`src/rtl/pipeline_dram_arbiter.sv`:
```
`default_nettype none
// +----------------------------------------------------------------------------+
// | Module : pipeline_dram_arbiter                                             |
// | Shares one DRAM port between the fetch and MEM-stage data channels, with   |
// | one outstanding transaction, per-channel stalls and a watchdog abort.      |
// | Option : ARB_ROUND_ROBIN_EN (alternate grants on simultaneous requests)    |
// | Rev    : 1.0                                                               |
// +----------------------------------------------------------------------------+
module pipeline_dram_arbiter #(
  parameter int ADDR_W      = 64,
  parameter int DATA_W      = 64,
  parameter int TIMEOUT_CYC = 255
) (
  input  logic              clk,
  input  logic              reset,
  input  logic              if_req,
  input  logic [ADDR_W-1:0] if_addr,
  input  logic [2:0]        if_rd_ctrl,
  output logic [31:0]       if_rdata,
  output logic              if_done,
  output logic              if_stall,
  input  logic              dm_req,
  input  logic              dm_we,
  input  logic [ADDR_W-1:0] dm_addr,
  input  logic [2:0]        dm_rd_ctrl,
  input  logic [2:0]        dm_wr_ctrl,
  input  logic [DATA_W-1:0] dm_wdata,
  output logic [DATA_W-1:0] dm_rdata,
  output logic              dm_done,
  output logic              dm_stall,
  output logic              mem_req,
  output logic              mem_we,
  output logic [ADDR_W-1:0] mem_addr,
  output logic [2:0]        mem_rd_ctrl,
  output logic [2:0]        mem_wr_ctrl,
  output logic [DATA_W-1:0] mem_wdata,
  input  logic              mem_ack,
  input  logic [DATA_W-1:0] mem_rdata,
  output logic              arb_timeout
);

  localparam logic [1:0] S_IDLE    = 2'd0;
  localparam logic [1:0] S_BUSY_IF = 2'd1;
  localparam logic [1:0] S_BUSY_DM = 2'd2;

  logic [1:0]        state;
  logic [1:0]        state_nxt;
  logic [7:0]        tmo_cnt;
  logic              busy;
  logic              tmo_hit;
  logic              finish;
  logic              grant_dm;
  logic              grant_if;
  logic              lat_we;
  logic [ADDR_W-1:0] lat_addr;
  logic [2:0]        lat_rd;
  logic [2:0]        lat_wr;
  logic [DATA_W-1:0] lat_wdata;

  // A channel whose done is pulsing still shows req that cycle; never re-grant it.
  assign if_stall = if_req & ~if_done;
  assign dm_stall = dm_req & ~dm_done;

  assign busy    = (state == S_BUSY_IF) | (state == S_BUSY_DM);
  assign tmo_hit = busy & ~mem_ack & (tmo_cnt == 8'(TIMEOUT_CYC - 1));
  assign finish  = busy & (mem_ack | tmo_hit);

`ifdef ARB_ROUND_ROBIN_EN
  logic last_dm;

  assign grant_dm = dm_stall & (~if_stall | ~last_dm);

  // Only contested grants move the fairness pointer.
  always_ff @(posedge clk or posedge reset) begin
    if (reset)
      last_dm <= 1'b0;
    else if ((state == S_IDLE) && dm_stall && if_stall)
      last_dm <= grant_dm;
  end
`else
  assign grant_dm = dm_stall;
`endif
  assign grant_if = if_stall & ~grant_dm;

  always_ff @(posedge clk or posedge reset) begin
    if (reset)
      state <= S_IDLE;
    else
      state <= state_nxt;
  end

  always_comb begin
    state_nxt = state;
    case (state)
      S_IDLE: begin
        if (grant_dm)
          state_nxt = S_BUSY_DM;
        else if (grant_if)
          state_nxt = S_BUSY_IF;
      end
      S_BUSY_IF, S_BUSY_DM: begin
        if (finish)
          state_nxt = S_IDLE;
      end
      default: state_nxt = S_IDLE;
    endcase
  end

  always_comb begin
    mem_req     = 1'b0;
    mem_we      = 1'b0;
    mem_addr    = '0;
    mem_rd_ctrl = 3'b000;
    mem_wr_ctrl = 3'b000;
    mem_wdata   = '0;
    if (busy) begin
      mem_req     = 1'b1;
      mem_we      = lat_we;
      mem_addr    = lat_addr;
      mem_rd_ctrl = lat_rd;
      mem_wr_ctrl = lat_wr;
      mem_wdata   = lat_wdata;
    end
  end

  always_ff @(posedge clk or posedge reset) begin
    if (reset) begin
      lat_we      <= 1'b0;
      lat_addr    <= '0;
      lat_rd      <= 3'b000;
      lat_wr      <= 3'b000;
      lat_wdata   <= '0;
      tmo_cnt     <= 8'd0;
      if_done     <= 1'b0;
      dm_done     <= 1'b0;
      if_rdata    <= 32'd0;
      dm_rdata    <= '0;
      arb_timeout <= 1'b0;
    end else begin
      if (state == S_IDLE) begin
        if (grant_dm) begin
          lat_we    <= dm_we;
          lat_addr  <= dm_addr;
          lat_rd    <= dm_rd_ctrl;
          lat_wr    <= dm_wr_ctrl;
          lat_wdata <= dm_wdata;
        end else if (grant_if) begin
          lat_we    <= 1'b0;
          lat_addr  <= if_addr;
          lat_rd    <= if_rd_ctrl;
          lat_wr    <= 3'b000;
          lat_wdata <= '0;
        end
      end

      tmo_cnt     <= (busy && !finish) ? tmo_cnt + 8'd1 : 8'd0;
      if_done     <= finish && (state == S_BUSY_IF);
      dm_done     <= finish && (state == S_BUSY_DM);
      arb_timeout <= arb_timeout | tmo_hit;

      // An aborted read returns zero; writes never disturb dm_rdata.
      if (finish && (state == S_BUSY_IF))
        if_rdata <= mem_ack ? mem_rdata[31:0] : 32'd0;
      if (finish && (state == S_BUSY_DM) && !lat_we)
        dm_rdata <= mem_ack ? mem_rdata : '0;
    end
  end

endmodule
`default_nettype wire

```
`config.mk`:
```
export PLATFORM = ihp-sg13g2
export DESIGN_NAME = pipeline_dram_arbiter
export DESIGN_NICKNAME = d
export VERILOG_FILES = /design/src/rtl/pipeline_dram_arbiter.sv
export SDC_FILE = /design/constraint.sdc
export NUM_CORES = 1
export LEC_CHECK = 0
export CORE_ASPECT_RATIO = 1.2
export CORE_MARGIN = 30
export CORE_UTILIZATION = 62
export DETAILED_ROUTE_END_ITERATION = 8
export DONT_BUFFER_PORTS = 1
export PLACE_DENSITY = 0.82
export SYNTH_ARGS = -nofsm -noshare
export SYNTH_HDL_FRONTEND = slang
export SYNTH_SLANG_ARGS = --single-unit
```
`constraint.sdc`:
```
create_clock -name clk -period 5.54 [get_ports clk]
set_clock_uncertainty 0.1 [all_clocks]
set_input_delay 0 -clock clk [delete_from_list [all_inputs] [get_ports clk]]
set_output_delay 0 -clock clk [all_outputs]
set_load 0.005 [all_outputs]
```
Yosys cells after proc, flatten, opt, wreduce, memory -nomap -nowiden
Index checks and enable logic that the tools add are counted.

Input port bits: 271. Register bits after elaboration: 244. Output and inout bits: 237.

Bitwise gates (word level): 13. Equality and inequality tests: 5. Add/sub/neg operators: 1. Reductions and logical operators: 11. Muxes and demuxes: 23.

Operators with widths (count): 64-bit 2-to-1 mux (7); 32-bit 2-to-1 mux (1); 3-bit 2-to-1 mux (6); 8-bit by 1-bit adder with 8-bit output (second input constant) (1); 8-bit equality test (second input constant) (1); 8-bit 2-to-1 mux (1); 1-bit bitwise AND (6); 2-bit 2-to-1 mux (3); 1-bit logical AND (4); 1-bit 2-to-1 mux (4); 1-bit inverter (4); 2-bit one-hot mux with 2 select lines (1); 2-bit AND reduction (2); 3-bit inequality test (second input constant) (1); 1-bit OR (3); 2-bit by 1-bit equality test with 1-bit output (second input constant) (1); 2-bit equality test (second input constant) (1); 1-bit logical NOT (2); 2-bit logical NOT (1); 2-bit inequality test (second input constant) (1); 2-bit nonzero test (1); 2-bit OR reduction (1).

Depth between registers and ports, before layout
Gate-level depths: netlist (run 1).

Word-level depth: 9. Depth in mapped cells: 8. Mapped depth without buffers: 4.

Worst setup path before layout (run 1)
OpenSTA, ideal clock, no wires.

Path type: register to register. Start point: register tmo_cnt[3]. End point: register if_done. Cell stages (with the launch flop): 9. Slack: 4.395 ns. Arrival: 0.929 ns. Required time: 5.324 ns. Clock period less this slack: 1.145 ns. Cell sequence: dfrbpq_1 -> buf_8 -> nand4_1 -> nor3_2 -> or2_2 -> buf_8 -> buf_16 -> buf_16 -> and2_1.

Word-level cells in the longest chain between the ends: 5.

RTL lines: start: declaration (line 48) `logic [7:0] tmo_cnt;`; start signal: assignment (line 156) `tmo_cnt <= (busy && !finish) ? tmo_cnt + 8'd1 : 8'd0;`; 8-bit equality test (line 65) `assign tmo_hit = busy & ~mem_ack & (tmo_cnt == 8'(TIMEOUT_CYC - 1));`; 1-bit bitwise AND (line 65); 1-bit OR (line 66) `assign finish = busy & (mem_ack | tmo_hit);`; 1-bit bitwise AND (line 66); 1-bit logical AND (line 157) `if_done <= finish && (state == S_BUSY_IF);`; end signal: assignment (line 157); end: declaration (line 20) `output logic if_done,`.

No other way between the ends. A chain may end at the register's enable or synchronous reset.

Worst setup path in the final report (run 1)
Start point: register dm_done. End point: register lat_addr[62].

Word-level cells in the longest chain between the ends: 6. Elaborated cells on any way between the ends: 7. Those cells by class: 1 x mux; 4 x bitwise; 2 x reduce/logical.

RTL lines: start: declaration (line 29) `output logic dm_done,`; start signal: assignment (line 158) `dm_done <= finish && (state == S_BUSY_DM);`; 1-bit inverter * (line 62) `assign dm_stall = dm_req & ~dm_done;`; 1-bit bitwise AND * (line 62); via dm_stall (line 30) `output logic dm_stall,`; 1-bit inverter (line 83) `assign grant_if = if_stall & ~grant_dm;`; 1-bit bitwise AND (line 83); 2-bit nonzero test (no line); 2-bit AND reduction (no line); end signal: assignment (line 143) `lat_addr <= dm_addr;`; end signal: assignment (line 149) `lat_addr <= if_addr;`; end: declaration (line 55) `logic [ADDR_W-1:0] lat_addr;`.

Mark *: on every way through the listed nets, which the timed path passes. The rest lies on a longest branch.

==> results of run 1 <==
## repair_timing
| action | in CTS | in global routing |
|---|---|---|
| endpoints found under the hold margin | 247 | 15 |
| setup buffers | 0 | 0 |
| hold buffers | 246 | 30 |
## how the worst min path moves through the flow
| stage | startpoint | to | slack (ps) | depth (start not counted) |
|---|---|---|---|---|
| 2_1_floorplan | if_req | if_stall | -30 | 1 |
| 3_3_place_gp | dm_wdata[36] | lat_wdata[36] | 10 | 2 |
| 3_5_place_dp | dm_wdata[22] | lat_wdata[22] | 10 | 2 |
| 4_1_cts | dm_addr[40] | lat_addr[40] | -140 | 2 |
| 5_1_grt | dm_wdata[13] | lat_wdata[13] | 70 | 3 |
| 6_report | dm_req | lat_wdata[25] | 80 | 4 |
## final cells by class
| cell class | count | area share |
|---|---|---|
| Inverter | 170 | 0.03375 |
| Clock buffer | 41 | 0.06068 |
| Sequential cell | 244 | 0.4360 |
| Multi-Input combinational cell | 620 | 0.2640 |
| Timing Repair Buffer | 430 | 0.2051 |
| Clock inverter | 1 | 0.0003971 |
## power by group
group	switching [uW]	internal (uW)	total [uW]
Combinational	1280	976	2250
Clock	546	960	1510
Sequential	465	3350	3810
## flip-flops by register name, summed over array words and instances (netlist names)
name,count
dm_rdata,64
lat_addr,64
lat_wdata,64
if_rdata,32
tmo_cnt,8
lat_rd,3
lat_wr,3
state,2
arb_timeout,1
dm_done,1
if_done,1
lat_we,1
## through the flow
step,util,hold WS (ps),power (uW)
after global routing,0.8146,72.91,7793
after detailed placement,0.6297,14.98,5511
after floorplan,-,-25.01,4965
after global placement,0.6297,12.33,5430
final,0.8146,82.40,7571
after CTS,0.7988,-144.5,7168
## cells by family after synthesis
family	share of synthesized area
DFF	0.5657
xor gates and xnor gates	0.0006869
AOI/OAI and AO/OA	0.1347
and+or+nand+nor	0.09102
muxes	0.1159
buffers and inverters	0.09196
## metal layers
| layer | wire, um | global-route usage |
|---|---|---|
| Metal5 | 69 | 0 |
| Metal3 | 31410 | 0.2153 |
| Metal4 | 8552 | 0.02272 |
| Metal2 | 36690 | 0.3900 |
## worst max-delay path, delay by kind of cell (launching register included)
family        cells  cell delay [ps]
buf+inv           6             1840
flops             1              190
mux               2              370
simple gates      1              370
## cells in the final DEF, fill, tap and decap left out
master                count
sg13g2_inv_1            170
sg13g2_nand3_1           38
sg13g2_or2_1              2
sg13g2_nor3_2             1
sg13g2_and4_1             2
sg13g2_buf_1            154
sg13g2_a21o_1            32
sg13g2_dfrbpq_1         244
sg13g2_a21oi_1            6
sg13g2_buf_8              9
sg13g2_xor2_1             1
sg13g2_nand3b_1           3
sg13g2_nor2b_1            6
sg13g2_or2_2              2
sg13g2_dlygate4sd3_1    276
sg13g2_buf_16            32
sg13g2_inv_4              1
sg13g2_a22oi_1          133
sg13g2_nor2_2             1
sg13g2_and3_1             1
sg13g2_nor3_1             3
sg13g2_nor2_1             4
sg13g2_mux2_1           135
sg13g2_nand2_1            4
sg13g2_nand2b_1           2
sg13g2_o21ai_1          104
sg13g2_nand4_1            2
sg13g2_and2_1           138
==> results_tabular.tex, run 1 <==
\begin{tabular}{lr}
\hline
Metric & Value \\
\hline
\multicolumn{2}{l}{\textbf{Layout}} \\
\quad Total area of sequential cells & 11950 um\^{}2 \\
\quad Proportion of layout cells with a drive suffix above 1 & 0.03054 \\
\quad Number of nets in the finished design & 1777 \\
\quad Design area & roughly 27000 um\^{}2 \\
\quad Count of filler cells inserted in the layout & a little over 900 \\
\quad Relative area change from synthesis to final layout & 29.72\% \\
\quad Inserted Diodes & 0 \\
\quad Total area of multi-input combinational cells & 7239 um\^{}2 \\
\quad Number of cells in the finished layout apart from fillers & 1506 \\
\multicolumn{2}{l}{\textbf{Global routing}} \\
\quad Overall track demand over capacity in global routing & 0.1519 \\
\quad GRT Residual Overflow & 0 \\
\quad Number of global-route vias before repair & 10496 \\
\quad Maximum number of pins on one net before global-route repair & 36 \\
\quad Antenna violations before repair & 0 \\
\quad Wire length of the first global-routing pass & 98940 um \\
\multicolumn{2}{l}{\textbf{Clock network}} \\
\quad CTS HTree Levels & 3 \\
\quad Post-CTS clock slew at the launch and capture registers of the worst setup and hold paths & $\sim$30 ps \\
\quad Buffer type at the clock tree root & sg13g2\_buf\_8 \\
\quad Buffer depth of the longest clock path & 3 \\
\quad \# resized after CTS & 0 \\
\quad TritonCTS buffer count & 40 \\
\quad Insertion delay of the later-clocked pin in the worst-skew pair & 290 ps \\
\quad TritonCTS clock tree & built \\
\quad Clock sinks & 244 \\
\multicolumn{2}{l}{\textbf{Critical path}} \\
\quad Worst R2R Start & dm\_done \\
\quad Setup CP Type & reg -> reg \\
\quad Worst setup path endpoint & lat\_addr[62] \\
\quad CP required & $\sim$5600 ps \\
\quad Slowest cell on the critical path & sg13g2\_dlygate4sd3\_1 \\
\quad Reg-to-reg setup timing slack & $\sim$2600 ps \\
\quad Capturing element type of the critical path & register \\
\quad Largest fanout on the critical path & 8 \\
\quad Depth of the worst register-to-register path & 9 \\
\quad Cell Chain, Critical Path & nor2b\_1, buf\_1, buf\_1, buf\_1, buf\_1, buf\_1, mux2\_1, dlygate4sd3\_1, mux2\_1 \\
\quad FF-to-FF End & lat\_addr[62] \\
\quad Worst path arrival time & 3070 ps \\
\quad Crit path launch type & register \\
\quad Cell type with the highest occurrence count on the critical path & sg13g2\_buf\_1 \\
\quad Slowest Stage Delay on Critical Path & 420 ps \\
\quad Worst setup startpoint & dm\_done \\
\multicolumn{2}{l}{\textbf{Power and ir drop}} \\
\quad Maximum vdd drop & 2.738 mV \\
\quad Power per cell area & 276.1 nW/um\^{}2 \\
\quad Leakage component of the power & between 0.7 and 0.8 uW \\
\multicolumn{2}{l}{\textbf{Timing}} \\
\quad Final WS setup & 2552 ps \\
\quad Post-route setup TNS & 0 ps \\
\quad Maximum achievable frequency & 334.7 MHz \\
\quad Max transition margin & 0.7475 \\
\quad Transition at the pin with the smallest max-transition slack & 633.2 ps \\
\quad Final hold viol count & 0 \\
\quad RSZ-0062 raised after global routing & false \\
\quad Final setup vio count & 0 \\
\quad Clock period minus worst slack & 2988 ps \\
\quad Final number of max-transition violations & 0 \\
\quad Pins over their fanout limit & 0 \\
\quad Share of the clock period used by the worst path & 0.5394 \\
\multicolumn{2}{l}{\textbf{Yosys}} \\
\quad Mean post-synth cell area & 18.80 um\^{}2 \\
\quad Commonest cells in the synthesized netlist & 244 x sg13g2\_dfrbpq\_1, 170 x sg13g2\_inv\_1, 138 x sg13g2\_and2\_1 \\
\quad Predominant post-synthesis flop cell & sg13g2\_dfrbpq\_1 \\
\quad Sequential cell area fraction in the yosys report & 0.5657 \\
\quad Number of warnings printed during yosys synthesis & 1 \\
\quad Cells after synthesis & 1124 \\
\quad Area share of the largest cell type after synthesis & 0.5657 \\
\quad Cell variety after synth & 28 \\
\quad Post-synthesis sequential element count & 244 \\
\quad Cell type contributing the most total cell area after synthesis & sg13g2\_dfrbpq\_1 \\
\quad Synth area leaders & sg13g2\_dfrbpq\_1 57\%, sg13g2\_mux2\_1 12\%, sg13g2\_a22oi\_1 6.8\% \\
\quad Nets in the synthesized netlist & 1395 \\
\quad Most instantiated library cell after synthesis & sg13g2\_dfrbpq\_1 \\
\quad Combined area of all synthesized cells & 21140 um\^{}2 \\
\multicolumn{2}{l}{\textbf{Floorplanning}} \\
\quad Number of well-tap cells placed & 0 \\
\quad Initial cell density of the core & 0.6280 \\
\quad Area of the core & between 30000 and 40000 um\^{}2 \\
\quad Height of the chip & 262.3 um \\
\quad Cell row count & 53 \\
\quad IO Pins & just over 500 \\
\quad Floorplan die area & 59940 um\^{}2 \\
\quad Die width & 228.6 um \\
\multicolumn{2}{l}{\textbf{Routing}} \\
\quad Remaining design rule violation count & 0 \\
\quad Total Routed Length & 76720 um \\
\quad Total vias in the final route & 11673 \\
\quad Avg Vias per Cell & 7.751 \\
\quad Iteration count of the initial detailed-routing pass & 5 \\
\quad Routed length per placed instance & 50.94 um \\
\quad Number of nets with antenna violations after routing & 0 \\
\quad Initial drt markers & 1257 \\
\multicolumn{2}{l}{\textbf{Place}} \\
\quad Input/output buffers & 0 \\
\quad Total placed instance area & 21190 um\^{}2 \\
\quad Minimum setup slack after placement & approximately 3100 ps \\
\quad Final Wtd Congestion & 0.6439 \\
\quad HPWL after DPL & 46870 um \\
\quad \# placed instances & 1182 \\
\multicolumn{2}{l}{\textbf{Status}} \\
\quad Run status & finished, final reports clean \\
\multicolumn{2}{l}{\textbf{Run}} \\
\quad Max-cap violations & 0 \\
\multicolumn{2}{l}{\textbf{Worst hold path}} \\
\quad Hold/Removal Path Class & in -> reg \\
\hline
\end{tabular}
No activity file was read; power rests on OpenSTA's default activity.
==> run 2: changes to the inputs <==
==> constraint.sdc (replaced) <==
create_clock -name clk -period 2.9 [get_ports clk]
set_clock_uncertainty 0.1 [all_clocks]
set_input_delay 0 -clock clk [delete_from_list [all_inputs] [get_ports clk]]
set_output_delay 0 -clock clk [all_outputs]
set_load 0.005 [all_outputs]
==> run 2 against run 1 <==
  * Critical path depth down 1
  * Die area unchanged
  * Sequential cell count unchanged
  * Power up 90%
  * Register-to-register slack lost 2100 ps
==> results_tabular.tex, run 2 (synthesized netlist as in run 1, its figures left out) <==
\begin{tabular}{lr}
\hline
Metric & Value \\
\hline
\multicolumn{2}{l}{\textbf{Critical path}} \\
\quad Depth of the worst register-to-register path & 8 (-1) \\
\quad Worst path arrival time & 2480 ps (-590 ps) \\
\quad Capturing element type of the critical path & register \\
\quad Largest fanout on the critical path & 8 (unchanged) \\
\quad Setup CP Type & reg -> reg \\
\quad Crit path launch type & register \\
\quad CP required & 2960 ps (-2660 ps) \\
\multicolumn{2}{l}{\textbf{Global routing}} \\
\quad Number of global-route vias before repair & 10567 (+0.68\%) \\
\quad Antenna violations before repair & 1 (+1) \\
\quad Wire length of the first global-routing pass & 100500 um (+1.6\%) \\
\quad Overall track demand over capacity in global routing & 0.1551 (+0.003192) \\
\quad Maximum number of pins on one net before global-route repair & 36 (unchanged) \\
\quad GRT Residual Overflow & 0 (unchanged) \\
\multicolumn{2}{l}{\textbf{Power and ir drop}} \\
\quad Leakage component of the power & 0.7115 uW (+0.19\%) \\
\quad Power per cell area & 526.3 nW/um\^{}2 (+91\%) \\
\quad Maximum vdd drop & 5.676 mV (+110\%) \\
\multicolumn{2}{l}{\textbf{Clock network}} \\
\quad Buffer depth of the longest clock path & 3 (unchanged) \\
\quad Insertion delay of the later-clocked pin in the worst-skew pair & 290 ps (about the same) \\
\quad \# resized after CTS & 0 (unchanged) \\
\quad TritonCTS clock tree & built \\
\quad CTS HTree Levels & 3 (unchanged) \\
\quad Clock sinks & 244 (unchanged) \\
\quad TritonCTS buffer count & 40 (unchanged) \\
\quad Post-CTS clock slew at the launch and capture registers of the worst setup and hold paths & 30 ps (about the same) \\
\quad Buffer type at the clock tree root & sg13g2\_buf\_8 \\
\multicolumn{2}{l}{\textbf{Place}} \\
\quad HPWL after DPL & 46690 um (-0.40\%) \\
\quad Input/output buffers & 0 (unchanged) \\
\quad Final Wtd Congestion & 0.6360 (-1.2\%) \\
\multicolumn{2}{l}{\textbf{Timing}} \\
\quad Max transition margin & 0.6810 (-0.06650) \\
\quad Final number of max-transition violations & 0 (unchanged) \\
\quad Final hold viol count & 0 (unchanged) \\
\quad RSZ-0062 raised after global routing & false \\
\quad Clock period minus worst slack & 2422 ps (-565.5 ps) \\
\quad Share of the clock period used by the worst path & 0.8353 (+0.2960) \\
\quad Maximum achievable frequency & 412.8 MHz (+23\%) \\
\quad Post-route setup TNS & 0 ps (unchanged) \\
\quad Pins over their fanout limit & 0 (unchanged) \\
\quad Transition at the pin with the smallest max-transition slack & 799.9 ps (+166.7 ps) \\
\quad Final setup vio count & 0 (unchanged) \\
\quad Worst hold slack after final layout & 32.49 ps (-49.90 ps) \\
\multicolumn{2}{l}{\textbf{Layout}} \\
\quad Count of filler cells inserted in the layout & 936 (+0.97\%) \\
\quad Inserted Diodes & 0 (unchanged) \\
\quad Most common cell after layout, fill and taps aside & sg13g2\_dlygate4sd3\_1 \\
\quad Number of nets in the finished design & 1778 (+0.056\%) \\
\quad Commonest non-fill, non-tap cells in the layout & 269 x sg13g2\_dlygate4sd3\_1, 244 x sg13g2\_dfrbpq\_1, 169 x sg13g2\_inv\_1 \\
\quad Largest registers & dm\_rdata (64), lat\_addr (64), lat\_wdata (64) \\
\quad Relative area change from synthesis to final layout & 29.52\% \\
\quad Proportion of layout cells with a drive suffix above 1 & 0.03384 (+0.003298) \\
\multicolumn{2}{l}{\textbf{Floorplanning}} \\
\quad Height of the chip & 262.3 um (unchanged) \\
\quad IO Pins & 508 (unchanged) \\
\quad Initial cell density of the core & 0.6280 (unchanged) \\
\quad Floorplan die area & 59940 um\^{}2 (unchanged) \\
\quad Area of the core & 33660 um\^{}2 (unchanged) \\
\quad Number of well-tap cells placed & 0 (unchanged) \\
\quad Die width & 228.6 um (unchanged) \\
\quad Cell row count & 53 (unchanged) \\
\multicolumn{2}{l}{\textbf{Routing}} \\
\quad Iteration count of the initial detailed-routing pass & 5 (unchanged) \\
\quad Total vias in the final route & 11737 (+0.55\%) \\
\quad Initial drt markers & 1417 (+13\%) \\
\quad Remaining design rule violation count & 0 (unchanged) \\
\quad Routed length per placed instance & 51.10 um (+0.31\%) \\
\quad Number of nets with antenna violations after routing & 0 (unchanged) \\
\quad Avg Vias per Cell & 7.788 (+0.48\%) \\
\quad Total Routed Length & 77010 um (+0.38\%) \\
\multicolumn{2}{l}{\textbf{Status}} \\
\quad Run status & finished, final reports clean \\
\multicolumn{2}{l}{\textbf{Worst hold path}} \\
\quad Hold/Removal Path Class & in -> async \\
\multicolumn{2}{l}{\textbf{Run}} \\
\quad Max-cap violations & 0 (unchanged) \\
\hline
\end{tabular}
==> run 2: changes by cell type in the layout (fill, tap and decap cells not counted), sizes merged <==
cell,delta
dlygate4sd3,-7
buf,+8
==> run 2: what timing repair did <==
item,CTS,global route
hold endpoints to repair,237,11
hold buffers,247,22
setup buffers,0,0
==> run 2: cell type report <==
cell class	instances	area, um^2	area share
clock inverter	1	10.89	0.0003977
multi-input combinational	620	7239	0.2644
sequential	244	11950	0.4366
timing repair buffer	431	5581	0.2039
inverter	170	927.2	0.03387
clock buffer	41	1664	0.06078
==> run 2: power by group <==
group          internal [uW]  switching, uW
sequential              6390            878
combinational           1840           2430
clock                   1830           1040
total                  10100           4350
==> run 2: metrics by stage <==
step,instance area [um^2],setup WS [ps],cells,util,power [uW]
4_1_cts,26970,574.8,1479,0.8014,13660
5_1_grt,27380,399.4,1507,0.8134,14830
3_3_place_gp,21260,1123,1190,0.6318,10390
3_5_place_dp,21260,1083,1190,0.6318,10530
2_1_floorplan,21140,503.6,1124,-,9441
6_report,27380,477.5,1507,0.8134,14410
==> run 2: path summary, 6_finish.rpt <==
check | endpoint | from | slack [ps]
setup / recovery | lat_addr[61] | dm_done | 480
hold / removal | dm_rdata[43] | reset | 30
setup reg to reg | lat_addr[61] | dm_done | 480
hold reg to reg | lat_addr[18] | lat_addr[18] | 220
max in group asynchronous | dm_rdata[18] | reset | 1850
min in group clk | lat_wdata[27] | dm_req | 80
==> run 2: critical path: stages, from the launching register on <==
cell and delay (ps):
sg13g2_dfrbpq_1 210, sg13g2_nor2b_1 120, sg13g2_buf_2 190, sg13g2_buf_1 260, sg13g2_buf_1 280, sg13g2_buf_1 320, sg13g2_mux2_1 230, sg13g2_dlygate4sd3_1 410
sg13g2_mux2_1 170
==> run 2: metal layers <==
layer   GRT usage  wire length, um  up-vias
Metal1          -                -     4784
Metal2     0.3999            36420     5874
Metal3     0.2234            31870     1061
Metal4    0.01706             8646       18
Metal5          0               77        -
